<file path="src/rtl/parser_pkg.sv">
// Shared types and constants for the parametrised packet parser.
//   parser_state_t : parser FSM states (ETH header, IP header, TCP header, payload)
//   DEF_*_WORDS    : default header lengths in stream words
//   hdr_bits()     : width in bits of a header made of `words` words of `width` bits
package parser_pkg;

  typedef enum logic [1:0] {
    S_ETH,
    S_IP,
    S_TCP,
    S_PAYLOAD
  } parser_state_t;

  localparam int DEF_ETH_WORDS = 4;
  localparam int DEF_IP_WORDS  = 5;
  localparam int DEF_TCP_WORDS = 5;

  function automatic int hdr_bits(input int words, input int width);
    return words * width;
  endfunction

endpackage

</file>
<file path="src/rtl/parser_out_reg.sv">
// Single-entry valid/ready payload register carrying a last bit.
//   clk, rst        : clock, asynchronous active-low reset
//   load            : accept data/last this cycle (only asserted when space is high)
//   data, last      : incoming payload word and its end-of-packet flag
//   space           : register can take a word this cycle (empty, or draining now)
//   data_out, valid_out, last_out, ready_out : downstream valid/ready stream
module parser_out_reg
  import parser_pkg::*;
#(
  parameter int WIDTH = 32
) (
  input  logic             clk,
  input  logic             rst,
  input  logic             load,
  input  logic [WIDTH-1:0] data,
  input  logic             last,
  output logic             space,
  output logic [WIDTH-1:0] data_out,
  output logic             valid_out,
  output logic             last_out,
  input  logic             ready_out
);

  // A word may be loaded while the held word drains in the same cycle,
  // which keeps a continuously ready sink at one word per cycle.
  assign space = !valid_out || ready_out;

  always_ff @(posedge clk or negedge rst) begin
    if (!rst) begin
      data_out  <= '0;
      valid_out <= 1'b0;
      last_out  <= 1'b0;
    end else if (load) begin
      data_out  <= data;
      last_out  <= last;
      valid_out <= 1'b1;
    end else if (ready_out) begin
      valid_out <= 1'b0;
    end
  end

endmodule

</file>
<file path="src/rtl/param_packet_parser.sv">
// Parametrised Ethernet/IP/TCP stream parser.
// Consumes a WIDTH-bit word stream (first word of each header ends up in the
// MSBs), commits the three headers to stable parallel registers once the last
// TCP word arrives, and forwards the payload through a single-entry register.
//
// Handshake: a word moves on any rising edge where its valid and ready are
// both high; valid never depends on ready, and a raised valid with its data
// is held unchanged until the transfer happens.
//
// Ports:
//   clk, rst                      : clock, asynchronous active-low reset
//   data_in, valid_in, last_in    : upstream word stream (last_in marks packet end)
//   ready_in                      : parser accepts data_in this cycle
//   data_out, valid_out, last_out : payload stream to the DMA-side FIFO
//   ready_out                     : downstream ready
//   eth_hdr, ip_hdr, tcp_hdr      : committed headers
//   hdr_valid                     : one-cycle pulse after a header commit
//   err_runt                      : one-cycle pulse after a packet ended inside its headers
//   pkt_cnt, runt_cnt             : good / runt packet counters (wrap)
//   state                         : current FSM state, for observation
//
// Build option: define PARSER_STATS_EN to enable pkt_cnt/runt_cnt; otherwise
// both counters are tied to zero.
module param_packet_parser
  import parser_pkg::*;
#(
  parameter int WIDTH     = 32,
  parameter int ETH_WORDS = DEF_ETH_WORDS,
  parameter int IP_WORDS  = DEF_IP_WORDS,
  parameter int TCP_WORDS = DEF_TCP_WORDS,
  parameter int CNT_W     = 16
) (
  input  logic                           clk,
  input  logic                           rst,
  input  logic [WIDTH-1:0]               data_in,
  input  logic                           valid_in,
  input  logic                           last_in,
  output logic                           ready_in,
  output logic [WIDTH-1:0]               data_out,
  output logic                           valid_out,
  output logic                           last_out,
  input  logic                           ready_out,
  output logic [ETH_WORDS*WIDTH-1:0]     eth_hdr,
  output logic [IP_WORDS*WIDTH-1:0]      ip_hdr,
  output logic [TCP_WORDS*WIDTH-1:0]     tcp_hdr,
  output logic                           hdr_valid,
  output logic                           err_runt,
  output logic [CNT_W-1:0]               pkt_cnt,
  output logic [CNT_W-1:0]               runt_cnt,
  output parser_state_t                  state
);

  localparam int ETH_BITS  = hdr_bits(ETH_WORDS, WIDTH);
  localparam int IP_BITS   = hdr_bits(IP_WORDS, WIDTH);
  localparam int TCP_BITS  = hdr_bits(TCP_WORDS, WIDTH);
  localparam int MAX_WORDS = (ETH_WORDS > IP_WORDS) ?
                             ((ETH_WORDS > TCP_WORDS) ? ETH_WORDS : TCP_WORDS) :
                             ((IP_WORDS > TCP_WORDS) ? IP_WORDS : TCP_WORDS);
  localparam int CW        = $clog2(MAX_WORDS + 1);

  parser_state_t  state_q, state_d;
  logic [CW-1:0]  cnt_q, cnt_d;

  logic [ETH_BITS-1:0] eth_stage, eth_shift;
  logic [IP_BITS-1:0]  ip_stage, ip_shift;
  logic [TCP_BITS-1:0] tcp_stage, tcp_shift;

  logic shift_eth, shift_ip, shift_tcp;
  logic commit, runt, load, space;

  // Left shift with the new word entering the LSBs; the cast drops the
  // oldest word once the register is full.
  assign eth_shift = ETH_BITS'({eth_stage, data_in});
  assign ip_shift  = IP_BITS'({ip_stage, data_in});
  assign tcp_shift = TCP_BITS'({tcp_stage, data_in});

  assign state = state_q;

  always_comb begin
    state_d   = state_q;
    cnt_d     = cnt_q;
    ready_in  = 1'b0;
    shift_eth = 1'b0;
    shift_ip  = 1'b0;
    shift_tcp = 1'b0;
    commit    = 1'b0;
    runt      = 1'b0;
    load      = 1'b0;
    case (state_q)
      S_ETH: begin
        ready_in = 1'b1;
        if (valid_in) begin
          shift_eth = 1'b1;
          if (last_in) begin
            runt  = 1'b1;
            cnt_d = '0;
          end else if (cnt_q == CW'(ETH_WORDS - 1)) begin
            cnt_d   = '0;
            state_d = S_IP;
          end else begin
            cnt_d = cnt_q + CW'(1);
          end
        end
      end
      S_IP: begin
        ready_in = 1'b1;
        if (valid_in) begin
          shift_ip = 1'b1;
          if (last_in) begin
            runt    = 1'b1;
            cnt_d   = '0;
            state_d = S_ETH;
          end else if (cnt_q == CW'(IP_WORDS - 1)) begin
            cnt_d   = '0;
            state_d = S_TCP;
          end else begin
            cnt_d = cnt_q + CW'(1);
          end
        end
      end
      S_TCP: begin
        ready_in = 1'b1;
        if (valid_in) begin
          shift_tcp = 1'b1;
          if (cnt_q == CW'(TCP_WORDS - 1)) begin
            // Final header word: commit; last here means a zero-payload packet.
            commit  = 1'b1;
            cnt_d   = '0;
            state_d = last_in ? S_ETH : S_PAYLOAD;
          end else if (last_in) begin
            runt    = 1'b1;
            cnt_d   = '0;
            state_d = S_ETH;
          end else begin
            cnt_d = cnt_q + CW'(1);
          end
        end
      end
      S_PAYLOAD: begin
        ready_in = space;
        if (valid_in && space) begin
          load = 1'b1;
          if (last_in) begin
            state_d = S_ETH;
          end
        end
      end
      default: begin
        state_d = S_ETH;
        cnt_d   = '0;
      end
    endcase
  end

  always_ff @(posedge clk or negedge rst) begin
    if (!rst) begin
      state_q   <= S_ETH;
      cnt_q     <= '0;
      eth_stage <= '0;
      ip_stage  <= '0;
      tcp_stage <= '0;
      eth_hdr   <= '0;
      ip_hdr    <= '0;
      tcp_hdr   <= '0;
      hdr_valid <= 1'b0;
      err_runt  <= 1'b0;
    end else begin
      state_q   <= state_d;
      cnt_q     <= cnt_d;
      hdr_valid <= commit;
      err_runt  <= runt;
      if (shift_eth) eth_stage <= eth_shift;
      if (shift_ip)  ip_stage  <= ip_shift;
      if (shift_tcp) tcp_stage <= tcp_shift;
      // The final TCP word is still on data_in, so take the shifted value.
      if (commit) begin
        eth_hdr <= eth_stage;
        ip_hdr  <= ip_stage;
        tcp_hdr <= tcp_shift;
      end
    end
  end

  parser_out_reg #(.WIDTH(WIDTH)) u_out_reg (
    .clk       (clk),
    .rst       (rst),
    .load      (load),
    .data      (data_in),
    .last      (last_in),
    .space     (space),
    .data_out  (data_out),
    .valid_out (valid_out),
    .last_out  (last_out),
    .ready_out (ready_out)
  );

`ifdef PARSER_STATS_EN
  logic [CNT_W-1:0] pkt_q, runt_q;

  always_ff @(posedge clk or negedge rst) begin
    if (!rst) begin
      pkt_q  <= '0;
      runt_q <= '0;
    end else begin
      if (commit) pkt_q  <= pkt_q + CNT_W'(1);
      if (runt)   runt_q <= runt_q + CNT_W'(1);
    end
  end

  assign pkt_cnt  = pkt_q;
  assign runt_cnt = runt_q;
`else
  assign pkt_cnt  = '0;
  assign runt_cnt = '0;
`endif

endmodule

</file>
<file path="config.mk">
export PLATFORM = asap7
export DESIGN_NAME = param_packet_parser
export DESIGN_NICKNAME = d
export VERILOG_FILES = /design/src/rtl/parser_pkg.sv /design/src/rtl/parser_out_reg.sv /design/src/rtl/param_packet_parser.sv
export SDC_FILE = /design/constraint.sdc
export NUM_CORES = 1
export LEC_CHECK = 0
export BUFFER_PORTS_ARGS = -buffer_cell BUFx2_ASAP7_75t_R
export CAP_MARGIN = 20
export CORE_ASPECT_RATIO = 0.8
export CORE_MARGIN = 2
export CORE_UTILIZATION = 25
export CORNER = BC
export CTS_CLUSTER_DIAMETER = 50
export DETAILED_ROUTE_END_ITERATION = 7
export GPL_TIMING_DRIVEN = 0
export HOLD_SLACK_MARGIN = 12.0
export SLEW_MARGIN = 15
export SYNTH_ARGS = -nofsm -noshare
export SYNTH_HDL_FRONTEND = slang
export SYNTH_SLANG_ARGS = --single-unit
</file>
<file path="constraint.sdc">
# times in ps, capacitances in fF
create_clock -name clk -period 250 [get_ports clk]
set_input_delay 12.5 -clock clk [delete_from_list [all_inputs] [get_ports clk]]
set_output_delay 12.5 -clock clk [all_outputs]
set_load 5 [all_outputs]
</file>
Yosys cells after proc, flatten, opt, wreduce, memory -nomap -nowiden
Cells that the tools add are included.

operators by class
  add/sub/neg operators = 1
  eq/ne operators = 12
  multiplexer cells = 39
  reduce and logical (&&, ||, !) cells = 10

operator list
  cell                   count
  $mux W3                9
  $mux W2                11
  $mux W1                15
  $ne A2 B2 Y1 const B   6
  $pmux W3 S3            1
  $pmux W2 S4            1
  $reduce_and A7 Y1      1
  $eq A2 B2 Y1 const B   2
  $pmux W1 S2            2
  $reduce_and A4 Y1      1
  $add A3 B1 Y3 const B  1
  $eq A3 B2 Y1 const B   1
  $eq A3 B3 Y1 const B   1
  $ne A3 B3 Y1 const B   1
  $reduce_bool A3 Y1     1
  $reduce_or A3 Y1       1
  $eq A2 B1 Y1 const B   1
  $logic_not A2 Y1       1
  $reduce_bool A2 Y1     1
  $reduce_or A2 Y1       1
  $logic_and A1 B1 Y1    1
  $logic_not A1 Y1       1
  $logic_or A1 B1 Y1     1

word-level totals
  flip-flop bits (word level) = 905
  input port bits = 37
  logic and storage cells = 75

Longest topological paths before layout
Gate-level depths: netlist of the first run.

  word-level depth = 6
  depth in mapped cells = 10

Cells and area by module
From an unflattened synthesis of the first run, not the netlist that was laid out.

second synthesis, totals
  cells, all modules = 3476
  area, all modules = 561.811 µm²

modules (own cells, without submodules)
  module               times used  cells an instance  area an instance (µm²)  seq. area each (µm²)
  param_packet_parser  1           3332               540.233                 330.179
  parser_out_reg       1           144                21.578                  12.889

Worst setup path after synthesis of the first run
No wires, ideal clock.

  kind = reg2reg
  start = register state_q[0], in the netlist state[0]
  end = register eth_hdr[48]
  setup time = 14.7 ps
  arrival time = 202.2 ps
  data required time = 235.3 ps
  slack = 33.1 ps
  stages on the path, launching flop included = 11
  cell sequence = DFFASRHQNx1 BUFx3 AND2x4 NAND2x2 OR2x2 BUFx3 INVx3 BUFx3 BUFx2 NAND2x1 OA21x2

on the way
  word-level cells in the longest chain between the ends = 2

ends and longest elaborated chain
  what                    RTL line                    source
  start, declared         param_packet_parser.sv:61   parser_state_t state_q, state_d;
  start signal, assigned  param_packet_parser.sv:168  state_q <= state_d;
  $eq A2 B2 Y1            param_packet_parser.sv:89   case (state_q)
  $mux W1                 param_packet_parser.sv:89
  end signal, assigned    param_packet_parser.sv:177  eth_hdr <= eth_stage;
  end, declared           param_packet_parser.sv:43   output logic [ETH_WORDS*WIDTH-1:0] eth_hdr,

Every way passes these cells.
A chain may end at the register's enable or synchronous reset.

==> impl_table.tex, run 1 <==
\begin{tabular}{lr}
\hline
Metric & Value \\
\hline
\multicolumn{2}{l}{\textbf{Run status}} \\
Run status & finished with violations \\
Violations in the final reports & setup timing \\
\multicolumn{2}{l}{\textbf{Route}} \\
Total routed wire length on the M2 layer & 7055 um \\
Vias & 39570 \\
DRC Markers & 0 \\
Vias per cell & 6.897 \\
Starting DRT DRC Count & 927 \\
Drt total wl & 18020 um \\
Routed wirelength normalized by instance count & 3.141 um \\
Detailed Routing Iterations Pass 1 & 4 \\
Number of nets with antenna violations after detailed routing & 0 \\
M4 wirelength from detailed routing & 2262 um \\
Routed M3 length & 8156 um \\
\multicolumn{2}{l}{\textbf{Floorplan}} \\
Area of the placeable core & 0.002224 sq mm \\
Total die area & 0.002637 sq mm \\
Horizontal extent of the die & 56.91 um \\
Placement Rows & 156 \\
Die Y-Extent & 46.33 um \\
Initial Util & 25.17\% \\
Number of top-level design ports & 556 \\
\multicolumn{2}{l}{\textbf{Timing}} \\
Final setup skew & 9.317 ps \\
Period utilization & 112.3\% \\
Final Hold Viols & 0 \\
Max Freq & 3561 MHz \\
Final number of setup-violating endpoints & 90 \\
Setup repair after global routing missed its margin & yes \\
Max Slew Vio Count & 0 \\
Worst slew pin tran & 313.0 ps \\
Smallest setup slack after layout & -30.84 ps \\
Post-layout minimum cycle time & 280.8 ps \\
Worst slew margin relative to its limit & 2.174\% \\
\multicolumn{2}{l}{\textbf{Final layout}} \\
Share of cells above drive strength 1 & 33.98\% \\
Net count, final & 5266 \\
Diodes inserted & 0 \\
Fin cells & 5738 \\
Utilization after layout & 31.63\% \\
Commonest non-fill, non-tap cells in the layout & 920 x BUFx2\_ASAP7\_75t\_R, 905 x DFFASRHQNx1\_ASAP7\_75t\_R, 905 x TIEHIx1\_ASAP7\_75t\_R, 491 x INVx1\_ASAP7\_75t\_R, 419 x OA21x2\_ASAP7\_75t\_R \\
Synth-to-Final Area Change & 25.67\% \\
Most common cell after layout, fill and taps aside & BUFx2\_ASAP7\_75t\_R \\
Finished Cell Area & 703.7 sq um \\
Fillers & 10040 \\
\multicolumn{2}{l}{\textbf{Clocking}} \\
Clock input transition at the sequential cells of the worst setup and hold paths & 18 ps \\
Inserted Clock Buffers & 48 \\
Root buffer cell & BUFx16f\_ASAP7\_75t\_R \\
Max Buffers Root-to-Sink & 3 \\
Clock tree from TritonCTS & done \\
\# H-tree levels & 2 \\
Clock net sink count & 905 \\
Clk Latency, worst-skew pair & 77 ps \\
\multicolumn{2}{l}{\textbf{Critical path}} \\
Source of the worst register-to-register timing path & state[1]\$\_DFFE\_PN0P\_ \\
Capturing point of the worst reg2reg path & tcp\_hdr[114]\$\_DFFE\_PN0P\_ \\
Type of the worst setup path & primary input to async pin \\
R2R cell count & 9 \\
Worst EP required & 344 ps \\
Critical path endpoint category & async pin \\
Crit path max fanout & 94 \\
Worst setup SP type & primary input \\
Data arrival, critical path & 375 ps \\
Reg2Reg Setup Slack & 3 ps \\
\multicolumn{2}{l}{\textbf{Placed design}} \\
Instance area at placement & 656.1 sq um \\
Cell count after placement & 5414 \\
Half-perimeter wire length after placement & 13690 um \\
Gpl congestion & 0.5662 \\
Buffers on Ports & 522 \\
\multicolumn{2}{l}{\textbf{Run}} \\
Max-Cap Viols & 0 \\
\multicolumn{2}{l}{\textbf{Synthesis}} \\
Total standard cell area after synthesis & 559.9 sq um \\
Number of distinct library cells after synthesis & 28 \\
Primary FF master, synth & DFFASRHQNx1\_ASAP7\_75t\_R \\
Register area share after synthesis & 61.27\% \\
Cell count after synthesis & 3477 \\
Post-synthesis register bit count & 905 \\
FFs w/ async S/R, synth & 100.0\% \\
Synth warn & 1 \\
Avg Cell Area, Syn & 0.1610 sq um \\
\multicolumn{2}{l}{\textbf{Global routing}} \\
Maximum number of pins on one net before global-route repair & 106 \\
Vias in the first global route & 34060 \\
All-Layer GR Usage & 7.895\% \\
Leftover overflow at the end of global routing & 0 \\
Wire length of the first global-routing pass & 24700 um \\
\multicolumn{2}{l}{\textbf{Power}} \\
Static leakage & 359.5 nW \\
Worst VDD drop & 0.008635 V \\
Power density of the placed cells & 28720 mW/mm\^{}2 \\
\multicolumn{2}{l}{\textbf{Hold path}} \\
Path class of the lowest-slack min-delay path & primary input to async pin \\
\hline
\end{tabular}
-- critical path: stages --
cell and delay [ps]:
BUFx2_ASAP7_75t_R 11, BUFx8_ASAP7_75t_R 15, BUFx2_ASAP7_75t_R 15, BUFx16f_ASAP7_75t_R 14, BUFx2_ASAP7_75t_R 12, BUFx8_ASAP7_75t_R 18, BUFx24_ASAP7_75t_R 22, BUFx24_ASAP7_75t_R 50
BUFx16f_ASAP7_75t_R 21
-- cell type report --
class                   count  area, sq um  area share (%)
clock buffers              68        24.03           3.415
flip-flops and latches    905        343.1           48.75
multi-input cells        1835        176.8           25.13
inverters                 493        21.67           3.079
well taps                 470        13.71           1.948
repair buffers            768        60.13           8.545
plain buffers             240        19.81           2.816
tie cells                 937        40.98           5.824
repair inverters            1      0.08748         0.01243
clock inverters            21        3.353          0.4766
-- routing by layer --
layer / vias up / global-route usage (%) / share of wire [%]
M1: 13330 / - / -
M2: 23080 / 19.24 / 39
M3: 2710 / 14.87 / 45
M4: 453 / 3.257 / 13
M5: 4 / 1.505 / 3.0
M6: 0 / 0 / 0.022
M7: - / 0 / 0
-- power by group --
part / switching (mW) / internal, mW / leakage (nW) / total, mW
sequential: 1.68 / 7.16 / 101 / 8.83
clock: 2.10 / 2.94 / 26.5 / 5.04
combinational: 3.72 / 2.62 / 232 / 6.34
-- flip-flops by register name, summed over array words and instances (netlist names) --
register and flops:
ip_hdr 160, ip_stage 160, tcp_hdr 160, eth_hdr 128
eth_stage 128, tcp_stage 128, u_out_reg.data_out 32, cnt_q 3
state 2, err_runt 1, hdr_valid 1, u_out_reg.last_out 1
u_out_reg.valid_out 1
-- logic make-up (layout without fill, tap and decap cells) --
| family | count (synthesis) | after routing | synth area share, % |
|---|---|---|---|
| AND/OR/NAND/NOR | 920 | 920 | 14.40 |
| AO/OA/AOI/OAI | 914 | 914 | 17.13 |
| flip-flops | 905 | 905 | 61.27 |
| buffers and inverters | 735 | 1591 | 7.150 |
| other | 2 | 937 | 0.01562 |
| XOR/XNOR | 1 | 1 | 0.02864 |
-- Yosys cell counts (2+ instances only) --
| master | instances | area share, % |
|---|---|---|
| NOR2x1_ASAP7_75t_R | 132 | 2.1 |
| OA21x2_ASAP7_75t_R | 419 | 7.6 |
| AND3x1_ASAP7_75t_R | 101 | 1.6 |
| OR2x2_ASAP7_75t_R | 2 | 0.031 |
| INVx1_ASAP7_75t_R | 491 | 3.8 |
| OAI21x1_ASAP7_75t_R | 3 | 0.062 |
| AOI21x1_ASAP7_75t_R | 320 | 6.7 |
| DFFASRHQNx1_ASAP7_75t_R | 905 | 61 |
| BUFx2_ASAP7_75t_R | 189 | 2.5 |
| OR4x1_ASAP7_75t_R | 2 | 0.036 |
| BUFx3_ASAP7_75t_R | 53 | 0.83 |
| INVx3_ASAP7_75t_R | 2 | 0.026 |
| OA22x2_ASAP7_75t_R | 2 | 0.052 |
| OA211x2_ASAP7_75t_R | 2 | 0.042 |
| AND2x2_ASAP7_75t_R | 261 | 4.1 |
| NAND2x1_ASAP7_75t_R | 418 | 6.5 |
| AO21x1_ASAP7_75t_R | 164 | 2.6 |
-- worst max-delay path by stage --
stage | start | endpoint | slack (ps)
2_1_floorplan | state[0]$_DFFE_PN0P_ | eth_hdr[48]$_DFFE_PN0P_ | 33
3_3_place_gp | rst | ip_hdr[136]$_DFFE_PN0P_ | -1113
3_5_place_dp | state[0]$_DFFE_PN0P_ | tcp_hdr[9]$_DFFE_PN0P_ | -37
4_1_cts | state[0]$_DFFE_PN0P_ | ip_hdr[35]$_DFFE_PN0P_ | 0.03
5_1_grt | rst | ip_hdr[78]$_DFFE_PN0P_ | -17
6_report | rst | ip_hdr[78]$_DFFE_PN0P_ | -31
-- stage by stage --
step                power, mW  setup slack, ps  TNS, ps  hold slack, ps
CTS                     20.27          0.03161        0           12.11
finish                  20.21           -30.84    -1472           23.14
floorplan               13.35            33.08        0          -4.404
global placement        15.34            -1113  -872380           32.40
detailed placement      15.15           -36.83    -8578           30.95
global route            20.83           -17.06   -548.6           17.69
-- timing repair --
item | in CTS | in global routing
hold buffers | 223 | 0
endpoints found under the hold margin | 575 | 0
setup buffers | 2 | 7
pin swaps | 1 | 0
endpoints found under the setup margin | 438 | 490
gates cloned | 0 | 6
Power figures use the tool's default switching activity.
==> run 2, diff against run 1 <==
--- a/config.mk
+++ b/config.mk
@@ -15,6 +15,7 @@
 export DETAILED_ROUTE_END_ITERATION = 7
 export GPL_TIMING_DRIVEN = 0
 export HOLD_SLACK_MARGIN = 12.0
+export PLACE_DENSITY = 0.46
 export SLEW_MARGIN = 15
 export SYNTH_ARGS = -nofsm -noshare
 export SYNTH_HDL_FRONTEND = slang
==> impl_table.tex, run 2 (same netlist as run 1, synthesis figures left out) <==
\begin{tabular}{lr}
\hline
Metric & Value \\
\hline
\multicolumn{2}{l}{\textbf{Run status}} \\
Run status & finished with violations (unchanged) \\
Violations in the final reports & slew limit, setup timing (was setup timing) \\
\multicolumn{2}{l}{\textbf{Route}} \\
M4 wirelength from detailed routing & 1720 um (was 2262 um) \\
Routed M3 length & 8234 um (was 8156 um) \\
Number of nets with antenna violations after detailed routing & 0 (unchanged) \\
Routed wirelength normalized by instance count & 3.180 um (was 3.141 um) \\
Vias & 39130 (was 39570) \\
Starting DRT DRC Count & 757 (was 927) \\
Top routing layer used & M5 (was M6) \\
Drt total wl & 18240 um (was 18020 um) \\
Detailed Routing Iterations Pass 1 & 4 (unchanged) \\
Total routed wire length on the M2 layer & 7788 um (was 7055 um) \\
DRC Markers & 0 (unchanged) \\
Vias per cell & 6.821 (was 6.897) \\
\multicolumn{2}{l}{\textbf{Final layout}} \\
Fillers & 10600 (was 10040) \\
Commonest non-fill, non-tap cells in the layout & 911 x BUFx2\_ASAP7\_75t\_R, 905 x DFFASRHQNx1\_ASAP7\_75t\_R, 905 x TIEHIx1\_ASAP7\_75t\_R, 490 x INVx1\_ASAP7\_75t\_R, 419 x OA21x2\_ASAP7\_75t\_R (was 920 x BUFx2\_ASAP7\_75t\_R, 905 x DFFASRHQNx1\_ASAP7\_75t\_R, 905 x TIEHIx1\_ASAP7\_75t\_R, 491 x INVx1\_ASAP7\_75t\_R, 419 x OA21x2\_ASAP7\_75t\_R) \\
Area occupied by multi-input gates & 176.9 sq um (was 176.8 sq um) \\
Share of cells above drive strength 1 & 34.00\% (was 33.98\%) \\
Net count, final & 5270 (was 5266) \\
Fin cells & 5737 (was 5738) \\
Most common cell after layout, fill and taps aside & BUFx2\_ASAP7\_75t\_R (unchanged) \\
Area taken by flip-flops and latches & 343.1 sq um (unchanged) \\
Largest registers ranked by flip-flop count & ip\_hdr x160, ip\_stage x160, tcp\_hdr x160 (unchanged) \\
Diodes inserted & 0 (unchanged) \\
Synth-to-Final Area Change & 26.05\% (was 25.67\%) \\
\multicolumn{2}{l}{\textbf{Floorplan}} \\
Die Y-Extent & 46.33 um (unchanged) \\
Placement Rows & 156 (unchanged) \\
Horizontal extent of the die & 56.91 um (unchanged) \\
Area of the placeable core & 0.002224 sq mm (unchanged) \\
Total die area & 0.002637 sq mm (unchanged) \\
Number of top-level design ports & 556 (unchanged) \\
Initial Util & 25.17\% (unchanged) \\
\multicolumn{2}{l}{\textbf{Clocking}} \\
Clock net sink count & 905 (unchanged) \\
Clock tree from TritonCTS & done (unchanged) \\
Clock input transition at the sequential cells of the worst setup and hold paths & 16 ps (was 18 ps) \\
Root buffer cell & BUFx16f\_ASAP7\_75t\_R (unchanged) \\
Max Buffers Root-to-Sink & 3 (unchanged) \\
Clk Latency, worst-skew pair & 77 ps (about the same) \\
Inserted Clock Buffers & 49 (was 48) \\
\# H-tree levels & 2 (unchanged) \\
\multicolumn{2}{l}{\textbf{Timing}} \\
Fin Hold WS & 21.83 ps (was 23.14 ps) \\
Final number of setup-violating endpoints & 64 (was 90) \\
Final setup skew & 8.729 ps (was 9.317 ps) \\
Max Freq & 3369 MHz (was 3561 MHz) \\
Final Hold Viols & 0 (unchanged) \\
Period utilization & 118.7\% (was 112.3\%) \\
Post-layout minimum cycle time & 296.8 ps (was 280.8 ps) \\
Worst slew pin tran & 386.3 ps (was 313.0 ps) \\
Smallest setup slack after layout & -46.84 ps (was -30.84 ps) \\
Max Slew Vio Count & 47 (was 0) \\
Worst slew margin relative to its limit & -20.71\% (was 2.174\%) \\
\multicolumn{2}{l}{\textbf{Placed design}} \\
Half-perimeter wire length after placement & 13740 um (was 13690 um) \\
Worst Setup Slack post-DPL & -46.08 ps (was -36.83 ps) \\
Gpl congestion & 0.5491 (was 0.5662) \\
Buffers on Ports & 522 (unchanged) \\
Cell count after placement & 5414 (unchanged) \\
\multicolumn{2}{l}{\textbf{Hold path}} \\
Path class of the lowest-slack min-delay path & primary input to register (was primary input to async pin) \\
Min-Delay Startpoint & data\_in[30] \\
Worst hold path endpoint & tcp\_stage[30]\$\_DFFE\_PN0P\_ \\
Hold-critical path depth & 6 \\
\multicolumn{2}{l}{\textbf{Critical path}} \\
Source of the worst register-to-register timing path & state[0]\$\_DFFE\_PN0P\_ (was state[1]\$\_DFFE\_PN0P\_) \\
Capturing point of the worst reg2reg path & tcp\_hdr[121]\$\_DFFE\_PN0P\_ (was tcp\_hdr[114]\$\_DFFE\_PN0P\_) \\
Library cell appearing most often on the critical path & BUFx2\_ASAP7\_75t\_R (unchanged) \\
Reg2Reg Setup Slack & 12 ps (was 3 ps) \\
Delay-heaviest family, CP & buffers and inverters (unchanged) \\
Critical path endpoint category & async pin (unchanged) \\
Worst EP required & 345 ps (was 344 ps) \\
Cell type of the slowest stage on the worst timing path & BUFx24\_ASAP7\_75t\_R (unchanged) \\
Worst path max stage delay & 39 ps (was 50 ps) \\
CP cell instances & BUFx2 -> BUFx2 -> BUFx2 -> BUFx2 -> BUFx2 -> BUFx8 -> BUFx2 -> BUFx8 -> BUFx16f -> BUFx24 -> BUFx16f (was BUFx2 -> BUFx8 -> BUFx2 -> BUFx16f -> BUFx2 -> BUFx8 -> BUFx24 -> BUFx24 -> BUFx16f) \\
Crit path max fanout & 97 (was 94) \\
Worst setup SP type & primary input (unchanged) \\
Type of the worst setup path & primary input to async pin (unchanged) \\
Critical path buffer and inverter count & 11 (was 9) \\
R2R cell count & 8 (was 9) \\
Data arrival, critical path & 392 ps (was 375 ps) \\
\multicolumn{2}{l}{\textbf{Run}} \\
Max-Cap Viols & 0 (unchanged) \\
\multicolumn{2}{l}{\textbf{Power}} \\
Power density of the placed cells & 28500 mW/mm\^{}2 (was 28720 mW/mm\^{}2) \\
Worst VDD drop & 0.008959 V (was 0.008635 V) \\
Static leakage & 363.3 nW (was 359.5 nW) \\
\multicolumn{2}{l}{\textbf{Global routing}} \\
Maximum number of pins on one net before global-route repair & 98 (was 106) \\
All-Layer GR Usage & 7.924\% (was 7.895\%) \\
Wire length of the first global-routing pass & 24770 um (was 24700 um) \\
Vias in the first global route & 33190 (was 34060) \\
Leftover overflow at the end of global routing & 0 (unchanged) \\
\hline
\end{tabular}
## run 2: area by class of cell
type,count,share of cell area (%)
tie,937,5.807
multi-input combinational,1835,25.06
inverter,493,3.076
sequential,905,48.61
clock inverter,13,0.2624
timing repair buffer,772,8.848
clock buffer,72,3.442
buffer,240,2.954
tap,470,1.942
## run 2: how the worst max path moves through the flow
stage / startpoint / to / cells past startpoint
floorplan: state[0]$_DFFE_PN0P_ / eth_hdr[48]$_DFFE_PN0P_ / 10
global placement: rst / ip_stage[139]$_DFFE_PN0P_ / 1
detailed placement: state[0]$_DFFE_PN0P_ / ip_hdr[0]$_DFFE_PN0P_ / 10
CTS: state[0]$_DFFE_PN0P_ / ip_hdr[0]$_DFFE_PN0P_ / 9
global route: state[0]$_DFFE_PN0P_ / tcp_hdr[147]$_DFFE_PN0P_ / 8
finish: rst / u_out_reg.data_out[31]$_DFFE_PN0P_ / 11
## run 2: what timing repair did
action	CTS	global route
cloned	0	17
setup endpoints to repair	450	653
setup buffers	2	9
pin swaps	1	3
hold buffers	211	0
hold endpoints to repair	509	0
## run 2: routing by layer
metal / vias to the layer above / global-route usage, %
M1: 13330 / -
M2: 23350 / 19.94
M3: 2008 / 14.89
M4: 440 / 2.801
M5: 0 / 1.349
M6: 0 / 0
M7: - / 0
## run 2: power breakdown
group	total, mW	leakage [nW]	switching, mW	internal [mW]
clock network	4.93	25.6	2.02	2.91
logic	6.37	236	3.71	2.65
registers	8.82	101	1.66	7.16
total	20.1	363	7.39	12.7
## run 2: worst reg2reg max path: cells and delay by family (launching register included)
family | cells | stage delay [ps]
buffers and inverters | 4 | 113
AOI/OAI and AO/OA | 1 | 17
and+or+nand+nor | 3 | 50
DFF | 1 | 42
## run 2: through the flow
step / util (%) / cell area, sq um / setup TNS, ps / total power, mW
detailed placement: 29.49 / 655.9 / -16062 / 15.17
global placement: 29.34 / 652.6 / -912385 / 15.38
global route: 31.73 / 705.8 / -0.2074 / 20.80
floorplan: - / 600.8 / 0 / 13.35
finish: 31.73 / 705.8 / -2052 / 20.12
CTS: 31.41 / 698.7 / 0 / 20.22
==> run 3, diff against run 2 <==
--- a/config.mk
+++ b/config.mk
@@ -5,6 +5,7 @@
 export SDC_FILE = /design/constraint.sdc
 export NUM_CORES = 1
 export LEC_CHECK = 0
+export ABC_CLOCK_PERIOD_IN_PS = 250
 export BUFFER_PORTS_ARGS = -buffer_cell BUFx2_ASAP7_75t_R
 export CAP_MARGIN = 20
 export CORE_ASPECT_RATIO = 0.8
@@ -16,7 +17,9 @@
 export GPL_TIMING_DRIVEN = 0
 export HOLD_SLACK_MARGIN = 12.0
 export PLACE_DENSITY = 0.46
+export SETUP_SLACK_MARGIN = 10.0
 export SLEW_MARGIN = 15
 export SYNTH_ARGS = -nofsm -noshare
 export SYNTH_HDL_FRONTEND = slang
 export SYNTH_SLANG_ARGS = --single-unit
+export TNS_END_PERCENT = 5
==> impl_table.tex, run 3 (same netlist as run 1, synthesis figures left out) <==
\begin{tabular}{lr}
\hline
Metric & Value \\
\hline
\multicolumn{2}{l}{\textbf{Run status}} \\
Run status & finished with violations (unchanged) \\
Violations in the final reports & slew limit, setup timing (unchanged) \\
\multicolumn{2}{l}{\textbf{Critical path}} \\
Type of the worst setup path & primary input to async pin (unchanged) \\
Worst setup SP type & primary input (unchanged) \\
Crit path max fanout & 97 (unchanged) \\
Critical path endpoint category & async pin (unchanged) \\
Data arrival, critical path & 386 ps (was 392 ps) \\
Worst EP required & 346 ps (was 345 ps) \\
\multicolumn{2}{l}{\textbf{Timing}} \\
Worst slew margin relative to its limit & -22.36\% (was -20.71\%) \\
Final setup skew & 8.271 ps (was 8.729 ps) \\
Period utilization & 116.1\% (was 118.7\%) \\
Final Hold Viols & 0 (unchanged) \\
Max Freq & 3444 MHz (was 3369 MHz) \\
Smallest setup slack after layout & -40.33 ps (was -46.84 ps) \\
Max Slew Vio Count & 48 (was 47) \\
Post-layout minimum cycle time & 290.3 ps (was 296.8 ps) \\
Final number of setup-violating endpoints & 60 (was 64) \\
Worst slew pin tran & 391.5 ps (was 386.3 ps) \\
Setup repair after global routing missed its margin & yes \\
\multicolumn{2}{l}{\textbf{Final layout}} \\
Finished Cell Area & 707.4 sq um (was 705.8 sq um) \\
Commonest non-fill, non-tap cells in the layout & 905 x DFFASRHQNx1\_ASAP7\_75t\_R, 905 x TIEHIx1\_ASAP7\_75t\_R, 886 x BUFx2\_ASAP7\_75t\_R, 491 x INVx1\_ASAP7\_75t\_R, 419 x OA21x2\_ASAP7\_75t\_R (was 911 x BUFx2\_ASAP7\_75t\_R, 905 x DFFASRHQNx1\_ASAP7\_75t\_R, 905 x TIEHIx1\_ASAP7\_75t\_R, 490 x INVx1\_ASAP7\_75t\_R, 419 x OA21x2\_ASAP7\_75t\_R) \\
Synth-to-Final Area Change & 26.34\% (was 26.05\%) \\
Share of cells above drive strength 1 & 34.00\% (about the same) \\
Net count, final & 5262 (was 5270) \\
Largest registers ranked by flip-flop count & ip\_hdr x160, ip\_stage x160, tcp\_hdr x160 (unchanged) \\
Diodes inserted & 0 (unchanged) \\
Fillers & 10620 (was 10600) \\
\multicolumn{2}{l}{\textbf{Clocking}} \\
Inserted Clock Buffers & 49 (unchanged) \\
Root buffer cell & BUFx16f\_ASAP7\_75t\_R (unchanged) \\
Clock tree from TritonCTS & done (unchanged) \\
Clock input transition at the sequential cells of the worst setup and hold paths & 15 ps (was 16 ps) \\
\# H-tree levels & 2 (unchanged) \\
Clock net sink count & 905 (unchanged) \\
Clk Latency, worst-skew pair & 76 ps (was 77 ps) \\
Max Buffers Root-to-Sink & 3 (unchanged) \\
\multicolumn{2}{l}{\textbf{Global routing}} \\
All-Layer GR Usage & 7.947\% (was 7.924\%) \\
Maximum number of pins on one net before global-route repair & 98 (unchanged) \\
Leftover overflow at the end of global routing & 0 (unchanged) \\
Wire length of the first global-routing pass & 24830 um (was 24770 um) \\
Vias in the first global route & 33240 (was 33190) \\
\multicolumn{2}{l}{\textbf{Route}} \\
Routed M3 length & 8203 um (was 8234 um) \\
Detailed Routing Iterations Pass 1 & 4 (unchanged) \\
Total routed wire length on the M2 layer & 7793 um (was 7788 um) \\
DRC Markers & 0 (unchanged) \\
Vias per cell & 6.813 (was 6.821) \\
M4 wirelength from detailed routing & 1746 um (was 1720 um) \\
Vias & 39030 (was 39130) \\
Routed wirelength normalized by instance count & 3.184 um (was 3.180 um) \\
Number of nets with antenna violations after detailed routing & 0 (unchanged) \\
Drt total wl & 18240 um (about the same) \\
Starting DRT DRC Count & 826 (was 757) \\
\multicolumn{2}{l}{\textbf{Power}} \\
Worst VDD drop & 0.008982 V (was 0.008959 V) \\
Power density of the placed cells & 28410 mW/mm\^{}2 (was 28500 mW/mm\^{}2) \\
Total Power & 20.09 mW (was 20.12 mW) \\
Static leakage & 366.8 nW (was 363.3 nW) \\
\multicolumn{2}{l}{\textbf{Placed design}} \\
Instance area at placement & 655.9 sq um (unchanged) \\
Buffers on Ports & 522 (unchanged) \\
Gpl congestion & 0.5491 (unchanged) \\
Half-perimeter wire length after placement & 13740 um (unchanged) \\
\multicolumn{2}{l}{\textbf{Hold path}} \\
Path class of the lowest-slack min-delay path & primary input to register (unchanged) \\
\multicolumn{2}{l}{\textbf{Floorplan}} \\
Horizontal extent of the die & 56.91 um (unchanged) \\
Die Y-Extent & 46.33 um (unchanged) \\
Area of the placeable core & 0.002224 sq mm (unchanged) \\
Number of top-level design ports & 556 (unchanged) \\
Initial Util & 25.17\% (unchanged) \\
Placement Rows & 156 (unchanged) \\
Total die area & 0.002637 sq mm (unchanged) \\
\multicolumn{2}{l}{\textbf{Run}} \\
Max-Cap Viols & 0 (unchanged) \\
\hline
\end{tabular}
run 3: cell count changes in the layout (fill, tap and decap cells not counted), sizes merged:
| cell | previous run | this run |
|---|---|---|
| INV | 503 | 504 |
| BUF | 1084 | 1075 |
run 3: routing by layer:
metal	vias up	GRT usage [%]	part of all wire, %
M1	13320	-	-
M2	23290	19.99	43
M3	1981	14.94	45
M4	443	2.801	9.6
M5	0	1.349	2.7
M6	0	0	0
M7	-	0	0
run 3: repair_timing:
item	in CTS	in global routing
endpoints found under the hold margin	448	0
pin swaps	2	4
cloned	4	13
setup endpoints to repair	450	575
hold buffers	205	0
setup buffers	7	1
run 3: final timing paths:
| kind | start | endpoint | slack (ps) | depth (start not counted) |
|---|---|---|---|---|
| max | rst | u_out_reg.data_out[31]$_DFFE_PN0P_ | -40 | 10 |
| max in group clk | state[0]$_DFFE_PN0P_ | tcp_hdr[128]$_DFFE_PN0P_ | 9 | 9 |
| max reg2reg | state[0]$_DFFE_PN0P_ | tcp_hdr[128]$_DFFE_PN0P_ | 9 | 9 |
| min reg2reg | eth_stage[114]$_DFFE_PN0P_ | eth_stage[114]$_DFFE_PN0P_ | 41 | 1 |
| min | data_in[30] | tcp_stage[30]$_DFFE_PN0P_ | 24 | 6 |
| min in group asynchronous | rst | tcp_hdr[134]$_DFFE_PN0P_ | 26 | 7 |
run 3: area by class of cell:
type / count / area [sq um] / share of cell area (%)
flip-flops and latches: 905 / 343.1 / 48.50
multi-input cells: 1835 / 177.1 / 25.04
repair buffers: 761 / 61.41 / 8.681
tie cells: 937 / 40.98 / 5.794
clock buffers: 72 / 24.29 / 3.434
plain buffers: 242 / 23.12 / 3.269
inverters: 493 / 21.70 / 3.067
well taps: 470 / 13.71 / 1.937
clock inverters: 13 / 1.852 / 0.2618
repair inverters: 1 / 0.1166 / 0.01649
run 3: critical path, cell delays in order:
cell and delay [ps]:
BUFx2_ASAP7_75t_R 11, BUFx8_ASAP7_75t_R 15, BUFx2_ASAP7_75t_R 12, BUFx8_ASAP7_75t_R 15
BUFx2_ASAP7_75t_R 13, BUFx8_ASAP7_75t_R 16, BUFx8_ASAP7_75t_R 25, BUFx16f_ASAP7_75t_R 30
BUFx24_ASAP7_75t_R 33, BUFx16f_ASAP7_75t_R 19
run 3: where the power goes:
group          switching [mW]  total (mW)  internal, mW
Combinational            3.71        6.34          2.63
Sequential               1.67        8.82          7.16
Clock                    2.02        4.93          2.91
run 3: per-stage QoR:
stage / hold WS [ps] / std cells / util (%) / setup WS, ps / setup TNS (ps)
CTS: 12.02 / 5715 / 31.55 / 7.163 / 0
finish: 23.82 / 5729 / 31.80 / -40.33 / -1638
global placement: 32.22 / 5404 / 29.34 / -1172 / -912385
detailed placement: 20.21 / 5414 / 29.49 / -46.08 / -16062
floorplan: -4.404 / 4412 / - / 33.08 / 0
global route: 18.69 / 5729 / 31.80 / -3.194 / -56.62
